===== src/rtl/alarm_pkg.sv =====
// Shared types and constants for the alarm unit: FSM encoding, BCD limits
// and the power-on alarm time.
package alarm_pkg;

  typedef enum logic [1:0] {
    ST_IDLE    = 2'd0,
    ST_RINGING = 2'd1,
    ST_SNOOZE  = 2'd2
  } state_e;

  localparam logic [7:0] HOUR_MAX = 8'h23;
  localparam logic [7:0] MIN_MAX  = 8'h59;
  localparam logic [7:0] RST_HOUR = 8'h07;
  localparam logic [7:0] RST_MIN  = 8'h00;

endpackage


===== src/rtl/alarm_unit_bcd_mod_inc.sv =====
// Combinational packed-BCD +1 that wraps to 00 once the value equals max_val.
module bcd_mod_inc (
  input  logic [7:0] val,
  input  logic [7:0] max_val,
  output logic [7:0] inc
);

  always_comb begin
    inc = 8'h00;
    if (val == max_val) begin
      inc = 8'h00;
    end else if (val[3:0] >= 4'd9) begin
      inc = {val[7:4] + 4'd1, 4'd0};
    end else begin
      inc = {val[7:4], val[3:0] + 4'd1};
    end
  end

endmodule


===== src/rtl/alarm_unit.sv =====
// Alarm clock stage: user-set BCD alarm time, time-match trigger and a
// RINGING/SNOOZE state machine driving a 1 s on / 1 s off gated tone.
module alarm_unit
  import alarm_pkg::*;
#(
  parameter int RING_S     = 60,
  parameter int SNOOZE_S   = 300,
  parameter int MAX_SNOOZE = 3
) (
  input  logic       CP,
  input  logic       CR,
  input  logic       EN_1HZ,
  input  logic [7:0] Q_H,
  input  logic [7:0] Q_M,
  input  logic [7:0] Q_S,
  input  logic       AL_EN,
  input  logic       SET,
  input  logic       H_UP,
  input  logic       M_UP,
  input  logic       SNOOZE,
  input  logic       STOP,
  input  logic       CP_TONE,
  output logic [7:0] A_H,
  output logic [7:0] A_M,
  output logic       RING,
  output logic       SNZ_ACT,
  output logic       AUDIO,
  output logic [1:0] dbg_state
);

  localparam int CNT_MAX = (RING_S > SNOOZE_S) ? RING_S : SNOOZE_S;
  localparam int CW      = (CNT_MAX > 1) ? $clog2(CNT_MAX) : 1;
  localparam int SW      = (MAX_SNOOZE > 0) ? $clog2(MAX_SNOOZE + 1) : 1;

  localparam logic [CW-1:0] RING_LAST   = CW'(RING_S - 1);
  localparam logic [CW-1:0] SNOOZE_LAST = CW'(SNOOZE_S - 1);
  localparam logic [SW-1:0] SNZ_LIMIT   = SW'(MAX_SNOOZE);

  state_e        state, state_n;
  logic [CW-1:0] sec_cnt, sec_cnt_n;
  logic [SW-1:0] snz_cnt, snz_cnt_n;
  logic          beep_phase, beep_phase_n;
  logic [7:0]    h_inc, m_inc;
  logic          time_match;

  bcd_mod_inc u_hour_inc (
    .val     (A_H),
    .max_val (HOUR_MAX),
    .inc     (h_inc)
  );

  bcd_mod_inc u_min_inc (
    .val     (A_M),
    .max_val (MIN_MAX),
    .inc     (m_inc)
  );

  // Hour and minute are independent: no carry from minute wrap into hour.
  always_ff @(posedge CP or posedge CR) begin
    if (CR) begin
      A_H <= RST_HOUR;
      A_M <= RST_MIN;
    end else if (SET) begin
      if (H_UP) A_H <= h_inc;
      if (M_UP) A_M <= m_inc;
    end
  end

  assign time_match = EN_1HZ && (Q_H == A_H) && (Q_M == A_M) && (Q_S == 8'h00);

  always_comb begin
    state_n      = state;
    sec_cnt_n    = sec_cnt;
    snz_cnt_n    = snz_cnt;
    beep_phase_n = beep_phase;
    if (!AL_EN || SET) begin
      state_n      = ST_IDLE;
      sec_cnt_n    = '0;
      snz_cnt_n    = '0;
      beep_phase_n = 1'b0;
    end else begin
      case (state)
        ST_IDLE: begin
          if (time_match) begin
            state_n      = ST_RINGING;
            sec_cnt_n    = '0;
            snz_cnt_n    = '0;
            beep_phase_n = 1'b1;
          end
        end
        ST_RINGING: begin
          // Buttons are checked before the 1 Hz timeout so they always win.
          if (STOP) begin
            state_n      = ST_IDLE;
            beep_phase_n = 1'b0;
          end else if (SNOOZE) begin
            if (snz_cnt < SNZ_LIMIT) begin
              state_n   = ST_SNOOZE;
              snz_cnt_n = snz_cnt + SW'(1);
              sec_cnt_n = '0;
            end else begin
              state_n      = ST_IDLE;
              beep_phase_n = 1'b0;
            end
          end else if (EN_1HZ) begin
            if (sec_cnt == RING_LAST) begin
              state_n      = ST_IDLE;
              beep_phase_n = 1'b0;
            end else begin
              sec_cnt_n    = sec_cnt + CW'(1);
              beep_phase_n = ~beep_phase;
            end
          end
        end
        ST_SNOOZE: begin
          if (STOP) begin
            state_n      = ST_IDLE;
            beep_phase_n = 1'b0;
          end else if (EN_1HZ) begin
            if (sec_cnt == SNOOZE_LAST) begin
              state_n      = ST_RINGING;
              sec_cnt_n    = '0;
              beep_phase_n = 1'b1;
            end else begin
              sec_cnt_n = sec_cnt + CW'(1);
            end
          end
        end
        default: begin
          state_n = ST_IDLE;
        end
      endcase
    end
  end

  always_ff @(posedge CP or posedge CR) begin
    if (CR) begin
      state      <= ST_IDLE;
      sec_cnt    <= '0;
      snz_cnt    <= '0;
      beep_phase <= 1'b0;
      RING       <= 1'b0;
      SNZ_ACT    <= 1'b0;
      AUDIO      <= 1'b0;
    end else begin
      state      <= state_n;
      sec_cnt    <= sec_cnt_n;
      snz_cnt    <= snz_cnt_n;
      beep_phase <= beep_phase_n;
      RING       <= (state_n == ST_RINGING);
      SNZ_ACT    <= (state_n == ST_SNOOZE);
      AUDIO      <= (state_n == ST_RINGING) && beep_phase_n && CP_TONE;
    end
  end

  assign dbg_state = state;

endmodule


===== config.mk =====
export PLATFORM = asap7
export DESIGN_NAME = alarm_unit
export DESIGN_NICKNAME = d
export VERILOG_FILES = /design/src/rtl/alarm_pkg.sv /design/src/rtl/alarm_unit_bcd_mod_inc.sv /design/src/rtl/alarm_unit.sv
export SDC_FILE = /design/constraint.sdc
export NUM_CORES = 1
export LEC_CHECK = 0
export ABC_AREA = 1
export ABC_CLOCK_PERIOD_IN_PS = 240
export BUFFER_PORTS_ARGS = -buffer_cell BUFx2_ASAP7_75t_R
export CAP_MARGIN = 30
export CORE_ASPECT_RATIO = 1.4
export CORE_MARGIN = 1
export CORE_UTILIZATION = 40
export CORNER = BC
export DETAILED_ROUTE_END_ITERATION = 10
export PLACE_DENSITY_LB_ADDON = 0.05
export SLEW_MARGIN = 10
export SYNTH_ARGS = -nofsm -noshare
export SYNTH_HDL_FRONTEND = slang
export SYNTH_HIERARCHICAL = 1
export SYNTH_MINIMUM_KEEP_SIZE = 0
export SYNTH_SLANG_ARGS = --single-unit

===== constraint.sdc =====
# times in ps, capacitances in fF
create_clock -name CP -period 240 [get_ports CP]
set_input_delay 24 -clock CP [delete_from_list [all_inputs] [get_ports CP]]
set_output_delay 24 -clock CP [all_outputs]
set_load 3 [all_outputs]

# Word level (Yosys, flattened, before mapping)
# Cells that the tools add are included.
# word_totals
regBits	33
input_bits	34
output_inout_bits	21
elab_cells	102
# classes
addsub	6
order_cmp	3
n_eq_ne	19
muxes	43
bitwise	1
n_reduce_logical	19
# op_table
op	count
2-to-1 mux 9 bit	10
2-to-1 mux 8 bit	4
2-to-1 mux 2 bit	15
one-hot mux 9 bit (3 select lines)	1
inequality test 3 bit, second input constant	6
adder 4 x 1 -> 4 bit, second input constant	4
equality test 8 bit	2
inequality test 4 bit, second input constant	3
2-to-1 mux 1 bit	10
adder 9 x 1 -> 9 bit, second input constant	1
equality test 9 x 6 -> 1 bit, second input constant	1
equality test 9 bit, second input constant	1
equality test 8 x 6 -> 1 bit, second input constant	1
equality test 8 x 7 -> 1 bit, second input constant	1
greater-or-equal comparator 4 bit, second input constant	2
logical NOT 8 bit	1
AND reduction 8 bit	1
one-hot mux 2 bit (3 select lines)	1
AND reduction 3 bit	2
logical AND 1 bit	5
AND reduction 5 bit	1
equality test 2 x 1 -> 1 bit, second input constant	2
equality test 2 bit, second input constant	2
one-hot mux 2 bit (2 select lines)	1
other kinds (11)	13

# Logic depth before layout (Yosys ltp)
# Gate-level depths: netlist (run 1).
# depth
depth_word	10
ltp_mapped	11
mapped_depth_nobuf	11

# Hierarchy
# Netlist (run 1), hierarchy kept.
# modules_own_cells
mod	instances	cells_per_inst	area_per_inst_um2	seq_area_each_um2
alarm_unit	1	274	34.817	11.751
bcd_mod_inc	2	52	5.715	0.000

# Least setup slack after synthesis (run 1)
# Ideal clock, no wire load.
# synth_timing
path_type	register -> register
start	reg sec_cnt[0]
end	reg sec_cnt[0]
setup_time_ps	14.9
arrival_ps	196.4
required_ps	225.1
path_slack_ps	28.7
path_stages_with_launch	10
n_path_buf	0
synth_period_minus_slack_ps	211.3
path_cell_list	DFFASRHQNx1 -> NOR2x2 -> AND4x2 -> AO21x1 -> NAND2x1 -> NAND2x2 -> INVx5 -> NAND2x2 -> NAND2x2 -> NAND2x2
# synth_via
elab_chain_cells	7
word_cells_on_any_way	14
classes_between	add/sub (1); eq/ne (3); mux (9); reduce/logical (1)
# synth_rtl
item	line_no	rtl
from (decl)	alarm_unit.sv:40	logic [CW-1:0] sec_cnt, sec_cnt_n;
from (signal assigned)	alarm_unit.sv:147	sec_cnt <= sec_cnt_n;
adder 9 x 1 -> 9 bit	alarm_unit.sv:110, alarm_unit.sv:125	
2-to-1 mux 9 bit	alarm_unit.sv:106	if (sec_cnt == RING_LAST) begin
2-to-1 mux 9 bit	alarm_unit.sv:105	end else if (EN_1HZ) begin
2-to-1 mux 9 bit	alarm_unit.sv:96	end else if (SNOOZE) begin
2-to-1 mux 9 bit	alarm_unit.sv:93	if (STOP) begin
one-hot mux 9 bit (3 select lines)	alarm_unit.sv:82	case (state)
2-to-1 mux 9 bit	alarm_unit.sv:76	if (!AL_EN || SET) begin
# Several ways; a longest one is shown, not always the timed one. The select of a mux whose other input is x is not followed.
# A chain may end at the register's enable or synchronous reset.

# Worst setup path after layout (run 1)
# layout_timing
start	reg sec_cnt[1]
end	reg sec_cnt[4]
# Same word-level chain as after synthesis.

==> report_table.html, run 1 <==
<table>
<tr><th>Metric</th><th>Value</th></tr>
<tr><th colspan="2">Timing</th></tr>
<tr><td>Worst slew pin tran</td><td>108.1 ps</td></tr>
<tr><td>Fin crit period</td><td>221.5 ps</td></tr>
<tr><td>Relative max-transition margin</td><td>0.6623</td></tr>
<tr><td>Fmax</td><td>4515 MHz</td></tr>
<tr><td>Pins Over Slew Limit</td><td>0</td></tr>
<tr><td>Hold Violations, Final</td><td>0</td></tr>
<tr><td>Setup-failing EPs final</td><td>0</td></tr>
<tr><td>Post-route worst setup slack</td><td>18.54 ps</td></tr>
<tr><td>Worst clock skew on the final layout</td><td>2.140 ps</td></tr>
<tr><td>RSZ-0062 raised after global routing</td><td>no</td></tr>
<tr><td>Setup TNS</td><td>0 ps</td></tr>
<tr><td>Worst hold margin</td><td>6.192 ps</td></tr>
<tr><td>Final worst path period share</td><td>0.9228</td></tr>
<tr><th colspan="2">Clock network</th></tr>
<tr><td>Post-CTS clock slew at the launch and capture registers of the worst setup and hold paths</td><td>15 ps</td></tr>
<tr><td>Clock latency on the worst-skew pair</td><td>40 ps</td></tr>
<tr><td>CTS tree</td><td>done</td></tr>
<tr><td>Longest Clk Path Bufs</td><td>2</td></tr>
<tr><td>Clock buffers created by TritonCTS</td><td>5</td></tr>
<tr><td>Clk sinks</td><td>31</td></tr>
<tr><td>Root Buffer</td><td>BUFx4_ASAP7_75t_R</td></tr>
<tr><td>Number of H-tree branching levels</td><td>2</td></tr>
<tr><th colspan="2">Worst setup path</th></tr>
<tr><td>Worst reg-to-reg path cell count</td><td>9</td></tr>
<tr><td>Cell type of the slowest stage on the worst timing path</td><td>DFFASRHQNx1_ASAP7_75t_R</td></tr>
<tr><td>Endpoint kind of the worst setup timing path</td><td>flip-flop</td></tr>
<tr><td>CP startpoint kind</td><td>flip-flop</td></tr>
<tr><td>Arrival time reported for the critical path endpoint</td><td>248 ps</td></tr>
<tr><td>Crit path required time</td><td>267 ps</td></tr>
<tr><td>Crit-path most repeated cell</td><td>NAND2x1_ASAP7_75t_R</td></tr>
<tr><td>Ordered cell list for the critical path</td><td>NOR2x2, AND4x2, AO21x1, NAND2x1, NAND2x2, INVx5, NAND2x2, NAND2x1, NAND2x1</td></tr>
<tr><td>Highest cell delay on the worst timing path</td><td>55 ps</td></tr>
<tr><td>Startpoint-to-endpoint class of the critical path</td><td>flip-flop to flip-flop</td></tr>
<tr><td>Peak fanout along the critical path</td><td>8</td></tr>
<tr><th colspan="2">Yosys</th></tr>
<tr><td>Share of Yosys cell area claimed by the top area cell type</td><td>0.2541</td></tr>
<tr><td>Top_reg_cell synth</td><td>DFFASRHQNx1_ASAP7_75t_R</td></tr>
<tr><td>Cells after synthesis</td><td>378</td></tr>
<tr><td>Total standard cell area after synthesis</td><td>46.25 um2</td></tr>
<tr><td>Number of distinct standard cells referenced by the synthesized netlist</td><td>34</td></tr>
<tr><td>Cell types occupying the most area after synthesis</td><td>DFFASRHQNx1_ASAP7_75t_R (25%), NOR2x1_ASAP7_75t_R (14%), XOR2x2_ASAP7_75t_R (11%)</td></tr>
<tr><td>Syn. warnings</td><td>34</td></tr>
<tr><td>Average footprint of a synthesized cell</td><td>0.1223 um2</td></tr>
<tr><td>Number of synthesized register bits</td><td>31</td></tr>
<tr><td>Cell taking the most area after synthesis</td><td>DFFASRHQNx1_ASAP7_75t_R</td></tr>
<tr><td>Sequential-to-total area share from yosys stat</td><td>0.2541</td></tr>
<tr><td>Async SR Flop Fraction</td><td>1.000</td></tr>
<tr><th colspan="2">Power</th></tr>
<tr><td>Peak VDD IR</td><td>5.047 mV</td></tr>
<tr><td>Leak Pwr</td><td>0.03073 uW</td></tr>
<tr><td>P per Cell Area</td><td>20370 mW/mm2</td></tr>
<tr><th colspan="2">Floorplanning</th></tr>
<tr><td>Placeable core area</td><td>112.0 um2</td></tr>
<tr><td>Number of top-level pins</td><td>55</td></tr>
<tr><td>Starting density of the core</td><td>0.4129</td></tr>
<tr><td>Number of placement rows</td><td>46</td></tr>
<tr><td>Floorplan die area</td><td>163.2 um2</td></tr>
<tr><td>Vertical die dimension</td><td>14.72 um</td></tr>
<tr><td>Die W</td><td>11.09 um</td></tr>
<tr><th colspan="2">Placed design</th></tr>
<tr><td>Post-Place Cell Area</td><td>54.40 um2</td></tr>
<tr><td>Pre-CTS setup slack</td><td>22.77 ps</td></tr>
<tr><td># port buffers</td><td>54</td></tr>
<tr><td>Final RePlAce weighted congestion</td><td>0.5331</td></tr>
<tr><td>Half-perimeter wire length after placement</td><td>723.1 um</td></tr>
<tr><th colspan="2">Layout</th></tr>
<tr><td>ANT cells</td><td>0</td></tr>
<tr><td>Layout-stage area growth over the synthesis result</td><td>19.80%</td></tr>
<tr><td>Summed area of non-filler cells in the final layout</td><td>55.40 um2</td></tr>
<tr><td>NumNets Final</td><td>518</td></tr>
<tr><td>Share of final-layout standard cells stronger than drive strength 1</td><td>0.3031</td></tr>
<tr><th colspan="2">Flow run</th></tr>
<tr><td>Reported max-cap violation count</td><td>0</td></tr>
<tr><th colspan="2">Global route</th></tr>
<tr><td>Largest net degree at the start of global routing</td><td>17</td></tr>
<tr><td>Via count of the first global-routing pass</td><td>3234</td></tr>
<tr><td>All-Layer GR Usage</td><td>0.06664</td></tr>
<tr><td>Leftover overflow at the end of global routing</td><td>0</td></tr>
<tr><td>First-pass GRT wire length</td><td>1389 um</td></tr>
<tr><th colspan="2">Route</th></tr>
<tr><td>Routed len/inst</td><td>1.452 um</td></tr>
<tr><td>Routed Wire Length</td><td>838 um</td></tr>
<tr><td>DRC violations left</td><td>0</td></tr>
<tr><td>Vias per cell</td><td>5.367</td></tr>
<tr><td>Total via count in the routed design</td><td>3097</td></tr>
<tr><td>DRC marker count from the first detailed-route iteration</td><td>75</td></tr>
<tr><td>Number of iterations in the first detailed-routing pass</td><td>3</td></tr>
<tr><td>Count of antenna-violating nets left after detailed routing</td><td>0</td></tr>
<tr><th colspan="2">Worst hold path</th></tr>
<tr><td>Hold crit path type</td><td>input pin to asynchronous set/reset pin</td></tr>
<tr><th colspan="2">Outcome</th></tr>
<tr><td>Status</td><td>finished clean</td></tr>
</table>
registers in the layout, summed over array words and instances (netlist names):
| signal | flops |
|---|---|
| snz_cnt | 2 |
| sec_cnt | 9 |
| AUDIO | 1 |
| beep_phase | 1 |
| A_H | 8 |
| A_M | 8 |
| RING | 1 |
| SNZ_ACT | 1 |
area by class of cell:
type | count | area (um2)
clock buffer | 8 | 0.9331
fill | 666 | 56.60
inverter | 56 | 2.668
multi-input combinational | 280 | 30.60
sequential | 31 | 11.75
tap | 92 | 2.683
tie | 47 | 2.056
timing repair buffer | 63 | 4.709
worst max-delay path, delay by kind of cell (launching register included):
family | cells | cell delay (ps)
flip-flops | 1 | 55
AO/OA/AOI/OAI | 1 | 16
AND/OR/NAND/NOR | 7 | 119
buffers and inverters | 1 | 14
worst paths after layout:
path                                     endpoint                    from  slack [ps]
setup / recovery           sec_cnt[4]$_DFFE_PP0P_  sec_cnt[1]$_DFFE_PP0P_          19
hold reg to reg            snz_cnt[1]$_DFFE_PP0P_  snz_cnt[1]$_DFFE_PP0P_          43
setup reg to reg           sec_cnt[4]$_DFFE_PP0P_  sec_cnt[1]$_DFFE_PP0P_          19
hold / removal                     RING$_DFF_PP0_                      CR           6
max in group asynchronous  sec_cnt[0]$_DFFE_PP0P_                      CR         172
min in group CP              beep_phase$_DFF_PP0_                    STOP           7
cells in the mapped netlist (2+ instances only):
library cell and number:
INVx2_ASAP7_75t_R 3, NAND2x2_ASAP7_75t_R 6, OA21x2_ASAP7_75t_R 5, AND3x1_ASAP7_75t_R 11, OAI22x1_ASAP7_75t_R 4, AO21x1_ASAP7_75t_R 21, AND2x2_ASAP7_75t_R 10, BUFx2_ASAP7_75t_R 4
OR4x1_ASAP7_75t_R 3, NAND3x1_ASAP7_75t_R 13, NOR3x1_ASAP7_75t_R 3, XNOR2x2_ASAP7_75t_R 7, INVx1_ASAP7_75t_R 49, NOR2x2_ASAP7_75t_R 6, NOR2x1_ASAP7_75t_R 75, INVx4_ASAP7_75t_R 2
XOR2x2_ASAP7_75t_R 31, BUFx6f_ASAP7_75t_R 4, DFFASRHQNx1_ASAP7_75t_R 31, NAND2x1_ASAP7_75t_R 45, OAI21x1_ASAP7_75t_R 16, AOI21x1_ASAP7_75t_R 17
per-stage QoR:
| step | power [uW] | instances | utilization |
|---|---|---|---|
| CTS | 1141 | 577 | 0.4947 |
| detailed placement | 982.2 | 568 | 0.4857 |
| global placement | 978.6 | 568 | 0.4857 |
| floorplan | 897.1 | 423 | - |
| global route | 1180 | 577 | 0.4947 |
| finish | 1128 | 577 | 0.4947 |
report_power, final:
part / switching [uW] / total [uW] / internal [uW]
clock network: 65.2 / 157 / 92.2
registers: 56.1 / 254 / 198
logic: 376 / 717 / 342
cells in the final DEF (no fill, tap or decap), drive strengths merged, types with 13 or more instances in the layout:
cell type and instances:
AO21 21, AOI21 17, BUF 71, DFFASRHQN 31, INV 56, NAND2 51
NAND3 13, NOR2 81, OAI21 16, TIEHI 38, XOR2 31
cell families after synthesis:
family                 count (synthesis)  synth area share
AND/OR/NAND/NOR                      178            0.3805
buffers and inverters                 65           0.08228
flip-flops                            31            0.2541
XOR/XNOR                              38            0.1318
AO/OA/AOI/OAI                         64            0.1494
other                                  2          0.001892
timing repair:
| item | 4_1_cts | 5_1_grt |
|---|---|---|
| resized for setup | 0 | 0 |
| hold buffers | 1 | 0 |
| hold endpoints to repair | 1 | 0 |
| setup buffers | 0 | 0 |
routing by layer:
layer  GRT usage  up-vias  wire, um
M6             0        0         0
M5       0.02717        0        46
M7             0        -         0
M1             -     1339         -
M3        0.1573       99       468
M2        0.1192     1619       285
M4       0.01605       40        37
Note: power is estimated with default switching activity, not from simulation.
==> inputs of run 2 (changes only) <==
--- a/config.mk
+++ b/config.mk
@@ -15,6 +15,7 @@
 export CORNER = BC
 export DETAILED_ROUTE_END_ITERATION = 10
 export PLACE_DENSITY_LB_ADDON = 0.05
+export SETUP_SLACK_MARGIN = 30.0
 export SLEW_MARGIN = 10
 export SYNTH_ARGS = -nofsm -noshare
 export SYNTH_HDL_FRONTEND = slang
==> report_table.html, run 2 (synthesis results as in run 1) <==
<table>
<tr><th>Metric</th><th>Value</th></tr>
<tr><th colspan="2">Floorplanning</th></tr>
<tr><td>Vertical die dimension</td><td>14.72 um</td></tr>
<tr><td>Die W</td><td>11.09 um</td></tr>
<tr><td>Starting density of the core</td><td>0.4129</td></tr>
<tr><td>Number of top-level pins</td><td>55</td></tr>
<tr><td>Floorplan die area</td><td>163.2 um2</td></tr>
<tr><td>Placeable core area</td><td>112.0 um2</td></tr>
<tr><td>Number of placement rows</td><td>46</td></tr>
<tr><th colspan="2">Outcome</th></tr>
<tr><td>Status</td><td>finished clean</td></tr>
<tr><th colspan="2">Global route</th></tr>
<tr><td>Via count of the first global-routing pass</td><td>3171</td></tr>
<tr><td>First-pass GRT wire length</td><td>1421 um</td></tr>
<tr><td>Largest net degree at the start of global routing</td><td>17</td></tr>
<tr><td>All-Layer GR Usage</td><td>0.06822</td></tr>
<tr><td>Leftover overflow at the end of global routing</td><td>0</td></tr>
<tr><th colspan="2">Worst setup path</th></tr>
<tr><td>Arrival time reported for the critical path endpoint</td><td>231 ps</td></tr>
<tr><td>Worst reg-to-reg path cell count</td><td>9</td></tr>
<tr><td>CP startpoint kind</td><td>flip-flop</td></tr>
<tr><td>CP endpoint</td><td>sec_cnt[7]$_DFFE_PP0P_</td></tr>
<tr><td>Startpoint-to-endpoint class of the critical path</td><td>flip-flop to flip-flop</td></tr>
<tr><td>Endpoint of the lowest-slack register-to-register path</td><td>sec_cnt[7]$_DFFE_PP0P_</td></tr>
<tr><td>Setup slack of the worst register-to-register path</td><td>37 ps</td></tr>
<tr><td>Critical path origin</td><td>SNZ_ACT$_DFF_PP0_</td></tr>
<tr><td>Crit path required time</td><td>267 ps</td></tr>
<tr><td>Peak fanout along the critical path</td><td>8</td></tr>
<tr><td>Endpoint kind of the worst setup timing path</td><td>flip-flop</td></tr>
<tr><td>Launching point of the worst reg2reg path</td><td>SNZ_ACT$_DFF_PP0_</td></tr>
<tr><th colspan="2">Route</th></tr>
<tr><td>Count of antenna-violating nets left after detailed routing</td><td>0</td></tr>
<tr><td>Routed len/inst</td><td>1.431 um</td></tr>
<tr><td>Vias per cell</td><td>5.304</td></tr>
<tr><td>Number of iterations in the first detailed-routing pass</td><td>3</td></tr>
<tr><td>DRC violations left</td><td>0</td></tr>
<tr><td>DRC marker count from the first detailed-route iteration</td><td>42</td></tr>
<tr><td>Total via count in the routed design</td><td>3172</td></tr>
<tr><td>Routed Wire Length</td><td>856 um</td></tr>
<tr><th colspan="2">Power</th></tr>
<tr><td>P per Cell Area</td><td>20300 mW/mm2</td></tr>
<tr><td>Peak VDD IR</td><td>4.476 mV</td></tr>
<tr><td>Power after layout</td><td>1166 uW</td></tr>
<tr><td>Leak Pwr</td><td>0.03336 uW</td></tr>
<tr><th colspan="2">Layout</th></tr>
<tr><td>Top reg by flops</td><td>sec_cnt</td></tr>
<tr><td>ANT cells</td><td>0</td></tr>
<tr><td>NumNets Final</td><td>539</td></tr>
<tr><td>Layout-stage area growth over the synthesis result</td><td>24.24%</td></tr>
<tr><td>Share of final-layout standard cells stronger than drive strength 1</td><td>0.3379</td></tr>
<tr><td>Biggest registers after layout</td><td>sec_cnt: 9 flops, A_H: 8 flops, A_M: 8 flops</td></tr>
<tr><td>Fin util</td><td>0.5130</td></tr>
<tr><td>Top library cells by usage in the layout, fill and taps aside</td><td>NOR2x1_ASAP7_75t_R (74), BUFx2_ASAP7_75t_R (55), INVx1_ASAP7_75t_R (47)</td></tr>
<tr><td>Number of flip-flops under the largest register name</td><td>9</td></tr>
<tr><td>Most common cell after layout, fill and taps aside</td><td>NOR2x1_ASAP7_75t_R</td></tr>
<tr><th colspan="2">Clock network</th></tr>
<tr><td>Number of H-tree branching levels</td><td>2</td></tr>
<tr><td>Clk sinks</td><td>31</td></tr>
<tr><td>Longest Clk Path Bufs</td><td>2</td></tr>
<tr><td>Post-CTS clock slew at the launch and capture registers of the worst setup and hold paths</td><td>15 ps</td></tr>
<tr><td>Root Buffer</td><td>BUFx4_ASAP7_75t_R</td></tr>
<tr><td>Clock buffers created by TritonCTS</td><td>5</td></tr>
<tr><td>CTS tree</td><td>done</td></tr>
<tr><td>Clock latency on the worst-skew pair</td><td>41 ps</td></tr>
<tr><th colspan="2">Timing</th></tr>
<tr><td>Setup TNS</td><td>0 ps</td></tr>
<tr><td>Fmax</td><td>4917 MHz</td></tr>
<tr><td>Post-route worst setup slack</td><td>36.61 ps</td></tr>
<tr><td>Fin crit period</td><td>203.4 ps</td></tr>
<tr><td>Setup-failing EPs final</td><td>0</td></tr>
<tr><td>Worst hold margin</td><td>5.792 ps</td></tr>
<tr><td>Pins Over Slew Limit</td><td>0</td></tr>
<tr><td>Hold Violations, Final</td><td>0</td></tr>
<tr><td>RSZ-0062 raised after global routing</td><td>no</td></tr>
<tr><td>Worst clock skew on the final layout</td><td>2.283 ps</td></tr>
<tr><td>Final worst path period share</td><td>0.8475</td></tr>
<tr><td>Relative max-transition margin</td><td>0.6530</td></tr>
<tr><td>Worst slew pin tran</td><td>111.0 ps</td></tr>
<tr><th colspan="2">Placed design</th></tr>
<tr><td>Half-perimeter wire length after placement</td><td>729.4 um</td></tr>
<tr><td>Pre-CTS setup slack</td><td>23.06 ps</td></tr>
<tr><td>Final RePlAce weighted congestion</td><td>0.5541</td></tr>
<tr><td># port buffers</td><td>54</td></tr>
<tr><th colspan="2">Worst hold path</th></tr>
<tr><td>Hold crit path type</td><td>input pin to flip-flop</td></tr>
<tr><td>Worst Hold Depth</td><td>4</td></tr>
<tr><td>Worst hold start</td><td>STOP</td></tr>
<tr><th colspan="2">Flow run</th></tr>
<tr><td>Reported max-cap violation count</td><td>0</td></tr>
</table>
-- run 2: cell types whose count changed in the layout (fill, tap and decap cells not counted), sizes merged --
cell and change:
INV +1, BUF +20
-- run 2: per-layer routing --
metal  GRT usage  routed length [um]  vias up
M1             -                   -     1381
M2        0.1234                 292     1675
M3        0.1602                 483       82
M4       0.01753                  38       34
M5       0.02640                  41        0
M6             0                   0        0
M7             0                   0        -
-- run 2: worst max-delay path: stages, from the launching register on --
cell and delay [ps]:
DFFASRHQNx1_ASAP7_75t_R 52, BUFx3_ASAP7_75t_R 19, AND2x2_ASAP7_75t_R 20, NOR2x1_ASAP7_75t_R 11
OAI21x1_ASAP7_75t_R 14, NAND2x2_ASAP7_75t_R 12, INVx5_ASAP7_75t_R 13, NAND2x2_ASAP7_75t_R 18
BUFx3_ASAP7_75t_R 19, OAI21x1_ASAP7_75t_R 9
-- run 2: worst min-delay path by stage --
stage	to	slack [ps]
after floorplan	AUDIO$_DFF_PP0_	26
after global placement	AUDIO$_DFF_PP0_	40
after detailed placement	AUDIO$_DFF_PP0_	40
after CTS	beep_phase$_DFF_PP0_	5
after global routing	AUDIO$_DFF_PP0_	6
final	beep_phase$_DFF_PP0_	6
-- run 2: final cells by class --
type,instances,area [um2]
Timing Repair Buffer,84,6.663
Tie cell,47,2.056
Clock inverter,1,0.08748
Clock buffer,7,0.8602
Multi-Input combinational cell,280,30.66
Tap cell,92,2.683
Sequential cell,31,11.75
Fill cell,670,54.54
Inverter,56,2.697
-- run 2: metrics by stage --
step	instances	area [um2]
after global routing	598	57.46
after detailed placement	569	54.49
after floorplan	423	48.22
after global placement	569	54.49
after CTS	586	56.28
final	598	57.46
-- run 2: where the power goes --
group	internal [uW]	switching (uW)	total, uW
Combinational	369	388	757
Sequential	198	52.5	250
Clock	89.5	69.6	159
Total	657	510	1170
-- run 2: repair_timing --
item,in CTS,in global routing
pin swaps,3,4
hold buffers,1,0
setup endpoints to repair,7,9
endpoints found under the hold margin,1,0
setup buffers,8,12
gates resized for setup,1,2
==> inputs of run 3 (changes only) <==
--- a/config.mk
+++ b/config.mk
@@ -6,7 +6,7 @@
 export NUM_CORES = 1
 export LEC_CHECK = 0
 export ABC_AREA = 1
-export ABC_CLOCK_PERIOD_IN_PS = 240
+export ABC_CLOCK_PERIOD_IN_PS = 168
 export BUFFER_PORTS_ARGS = -buffer_cell BUFx2_ASAP7_75t_R
 export CAP_MARGIN = 30
 export CORE_ASPECT_RATIO = 1.4
==> constraint.sdc (replaced) <==
# times in ps, capacitances in fF
create_clock -name CP -period 168 [get_ports CP]
set_input_delay 16.8 -clock CP [delete_from_list [all_inputs] [get_ports CP]]
set_output_delay 16.8 -clock CP [all_outputs]
set_load 3 [all_outputs]
==> report_table.html, run 3 (synthesis results as in run 1) <==
<table>
<tr><th>Metric</th><th>Value</th></tr>
<tr><th colspan="2">Clock network</th></tr>
<tr><td>Root Buffer</td><td>BUFx4_ASAP7_75t_R</td></tr>
<tr><td>Clock buffers created by TritonCTS</td><td>5</td></tr>
<tr><td>Number of H-tree branching levels</td><td>2</td></tr>
<tr><td>Clk sinks</td><td>31</td></tr>
<tr><td>Longest Clk Path Bufs</td><td>2</td></tr>
<tr><td>Post-CTS clock slew at the launch and capture registers of the worst setup and hold paths</td><td>15 ps</td></tr>
<tr><td>CTS tree</td><td>done</td></tr>
<tr><td>Clock latency on the worst-skew pair</td><td>41 ps</td></tr>
<tr><th colspan="2">Timing</th></tr>
<tr><td>Worst clock skew on the final layout</td><td>2.360 ps</td></tr>
<tr><td>Final worst path period share</td><td>1.133</td></tr>
<tr><td>Relative max-transition margin</td><td>0.7997</td></tr>
<tr><td>Post-route worst setup slack</td><td>-22.31 ps</td></tr>
<tr><td>Fmax</td><td>5254 MHz</td></tr>
<tr><td>Pins Over Slew Limit</td><td>0</td></tr>
<tr><td>Fin crit period</td><td>190.3 ps</td></tr>
<tr><td>RSZ-0062 raised after global routing</td><td>yes</td></tr>
<tr><td>Hold Violations, Final</td><td>0</td></tr>
<tr><td>Setup-failing EPs final</td><td>32</td></tr>
<tr><td>Worst slew pin tran</td><td>64.09 ps</td></tr>
<tr><td>Setup TNS</td><td>-476.8 ps</td></tr>
<tr><th colspan="2">Worst hold path</th></tr>
<tr><td>Hold Path Sink</td><td>AUDIO$_DFF_PP0_</td></tr>
<tr><td>Hold crit path type</td><td>input pin to flip-flop</td></tr>
<tr><td>Worst hold start</td><td>CP_TONE</td></tr>
<tr><td>Worst Hold Depth</td><td>4</td></tr>
<tr><th colspan="2">Floorplanning</th></tr>
<tr><td>Placeable core area</td><td>112.0 um2</td></tr>
<tr><td>Die W</td><td>11.09 um</td></tr>
<tr><td>Number of top-level pins</td><td>55</td></tr>
<tr><td>Floorplan die area</td><td>163.2 um2</td></tr>
<tr><td>Number of placement rows</td><td>46</td></tr>
<tr><td>Starting density of the core</td><td>0.4129</td></tr>
<tr><td>Vertical die dimension</td><td>14.72 um</td></tr>
<tr><th colspan="2">Route</th></tr>
<tr><td>Routed length on M2</td><td>341 um</td></tr>
<tr><td>Number of iterations in the first detailed-routing pass</td><td>4</td></tr>
<tr><td>Routed len/inst</td><td>1.417 um</td></tr>
<tr><td>Count of antenna-violating nets left after detailed routing</td><td>0</td></tr>
<tr><td>Amount of wire on M3 after detailed routing</td><td>558 um</td></tr>
<tr><td>Total via count in the routed design</td><td>3615</td></tr>
<tr><td>M4 wire length</td><td>40 um</td></tr>
<tr><td>Vias per cell</td><td>5.247</td></tr>
<tr><td>DRC marker count from the first detailed-route iteration</td><td>49</td></tr>
<tr><td>DRC violations left</td><td>0</td></tr>
<tr><td>Routed Wire Length</td><td>976 um</td></tr>
<tr><th colspan="2">Layout</th></tr>
<tr><td>Number of flip-flops under the largest register name</td><td>9</td></tr>
<tr><td>Top reg by flops</td><td>sec_cnt</td></tr>
<tr><td>NumNets Final</td><td>631</td></tr>
<tr><td>Share of final-layout standard cells stronger than drive strength 1</td><td>0.4690</td></tr>
<tr><td>Top library cells by usage in the layout, fill and taps aside</td><td>BUFx3_ASAP7_75t_R (95), NOR2x1_ASAP7_75t_R (73), NAND2x1_ASAP7_75t_R (44)</td></tr>
<tr><td>Layout-stage area growth over the synthesis result</td><td>49.15%</td></tr>
<tr><td>ANT cells</td><td>0</td></tr>
<tr><td>Most common cell after layout, fill and taps aside</td><td>BUFx3_ASAP7_75t_R</td></tr>
<tr><td>Biggest registers after layout</td><td>sec_cnt: 9 flops, A_H: 8 flops, A_M: 8 flops</td></tr>
<tr><td>Summed area of non-filler cells in the final layout</td><td>68.98 um2</td></tr>
<tr><td>Area of the multi-input gates</td><td>31.16 um2</td></tr>
<tr><td>Layout fillers</td><td>706</td></tr>
<tr><td>Register area</td><td>11.75 um2</td></tr>
<tr><th colspan="2">Outcome</th></tr>
<tr><td>Violations in the final reports</td><td>negative setup slack</td></tr>
<tr><td>Status</td><td>complete, but fails checks</td></tr>
<tr><th colspan="2">Global route</th></tr>
<tr><td>All-Layer GR Usage</td><td>0.07793</td></tr>
<tr><td>Largest net degree at the start of global routing</td><td>20</td></tr>
<tr><td>First-pass GRT wire length</td><td>1629 um</td></tr>
<tr><td>Leftover overflow at the end of global routing</td><td>0</td></tr>
<tr><td>Via count of the first global-routing pass</td><td>3746</td></tr>
<tr><th colspan="2">Worst setup path</th></tr>
<tr><td>Arrival time reported for the critical path endpoint</td><td>218 ps</td></tr>
<tr><td>Crit path required time</td><td>196 ps</td></tr>
<tr><td>Endpoint kind of the worst setup timing path</td><td>flip-flop</td></tr>
<tr><td>Launching point of the worst reg2reg path</td><td>A_M[5]$_DFFE_PP0P_</td></tr>
<tr><td>Peak fanout along the critical path</td><td>7</td></tr>
<tr><td>Setup slack of the worst register-to-register path</td><td>-22 ps</td></tr>
<tr><td>CP startpoint kind</td><td>flip-flop</td></tr>
<tr><td>Worst reg-to-reg path cell count</td><td>10</td></tr>
<tr><td>Endpoint of the lowest-slack register-to-register path</td><td>sec_cnt[8]$_DFFE_PP0P_</td></tr>
<tr><td>Startpoint-to-endpoint class of the critical path</td><td>flip-flop to flip-flop</td></tr>
<tr><th colspan="2">Flow run</th></tr>
<tr><td>Reported max-cap violation count</td><td>0</td></tr>
<tr><th colspan="2">Placed design</th></tr>
<tr><td>Half-perimeter wire length after placement</td><td>796.7 um</td></tr>
<tr><td># port buffers</td><td>54</td></tr>
<tr><td>Pre-CTS setup slack</td><td>-23.72 ps</td></tr>
<tr><td>Post-Place Cell Area</td><td>62.17 um2</td></tr>
<tr><td>Final RePlAce weighted congestion</td><td>0.5223</td></tr>
<tr><th colspan="2">Power</th></tr>
<tr><td>Leak Pwr</td><td>0.04738 uW</td></tr>
<tr><td>P per Cell Area</td><td>31490 mW/mm2</td></tr>
<tr><td>Peak VDD IR</td><td>8.073 mV</td></tr>
</table>
run 3: area by class of cell:
class	instances	area share
Tie cell	47	0.02980
Sequential cell	31	0.1704
Tap cell	92	0.03889
Multi-Input combinational cell	280	0.4517
Timing Repair Buffer	176	0.2501
Inverter	56	0.04587
Clock buffer	7	0.01332
run 3: report_power, final:
| group | leakage, uW | switching, uW | internal [uW] | total (uW) |
|---|---|---|---|---|
| clock network | 0.000761 | 95.0 | 138 | 233 |
| logic | 0.0434 | 701 | 900 | 1600 |
| registers | 0.00322 | 56.8 | 282 | 339 |
run 3: routing by layer:
metal | vias up | track usage | part of all wire
M6 | 0 | 0 | 0
M2 | 1923 | 0.1444 | 0.35
M4 | 32 | 0.01506 | 0.041
M3 | 98 | 0.1879 | 0.57
M5 | 0 | 0.02460 | 0.036
M1 | 1562 | - | -
M7 | - | 0 | 0
run 3: per-stage QoR:
stage	hold slack [ps]	power [uW]	std cells	util
2_1_floorplan	19.18	1291	423	-
3_3_place_gp	29.95	1617	652	0.5551
3_5_place_dp	30.45	1623	652	0.5551
4_1_cts	2.464	2154	684	0.6103
5_1_grt	3.465	2257	689	0.6159
6_report	3.585	2172	689	0.6159
run 3: worst max-delay path by stage:
stage | from | to | slack (ps) | cells past startpoint
after floorplan | sec_cnt[0]$_DFFE_PP0P_ | sec_cnt[0]$_DFFE_PP0P_ | -43 | 9
after global placement | SNZ_ACT$_DFF_PP0_ | sec_cnt[8]$_DFFE_PP0P_ | -23 | 9
after detailed placement | A_M[5]$_DFFE_PP0P_ | sec_cnt[8]$_DFFE_PP0P_ | -24 | 10
after CTS | A_M[0]$_DFFE_PP0P_ | snz_cnt[1]$_DFFE_PP0P_ | -23 | 11
after global routing | A_M[0]$_DFFE_PP0P_ | sec_cnt[6]$_DFFE_PP0P_ | -29 | 11
final | A_M[5]$_DFFE_PP0P_ | sec_cnt[8]$_DFFE_PP0P_ | -22 | 10
run 3: worst max-delay path: stages (launching register included):
cell and delay [ps]:
DFFASRHQNx1_ASAP7_75t_R 50, NAND2x1_ASAP7_75t_R 15, OAI21x1_ASAP7_75t_R 11, NOR2x1_ASAP7_75t_R 9, NAND2x1_ASAP7_75t_R 9, NOR3x1_ASAP7_75t_R 11, AOI21x1_ASAP7_75t_R 16, INVx4_ASAP7_75t_R 11
NAND2x2_ASAP7_75t_R 15, BUFx3_ASAP7_75t_R 19, OAI21x1_ASAP7_75t_R 8
run 3: repair_timing:
action | in CTS | in global routing
cloned | 0 | 0
hold buffers | 4 | 0
setup buffers | 21 | 5
gates resized for setup | 107 | 4
setup endpoints to repair | 51 | 51
pin swaps | 26 | 17
hold endpoints to repair | 9 | 0
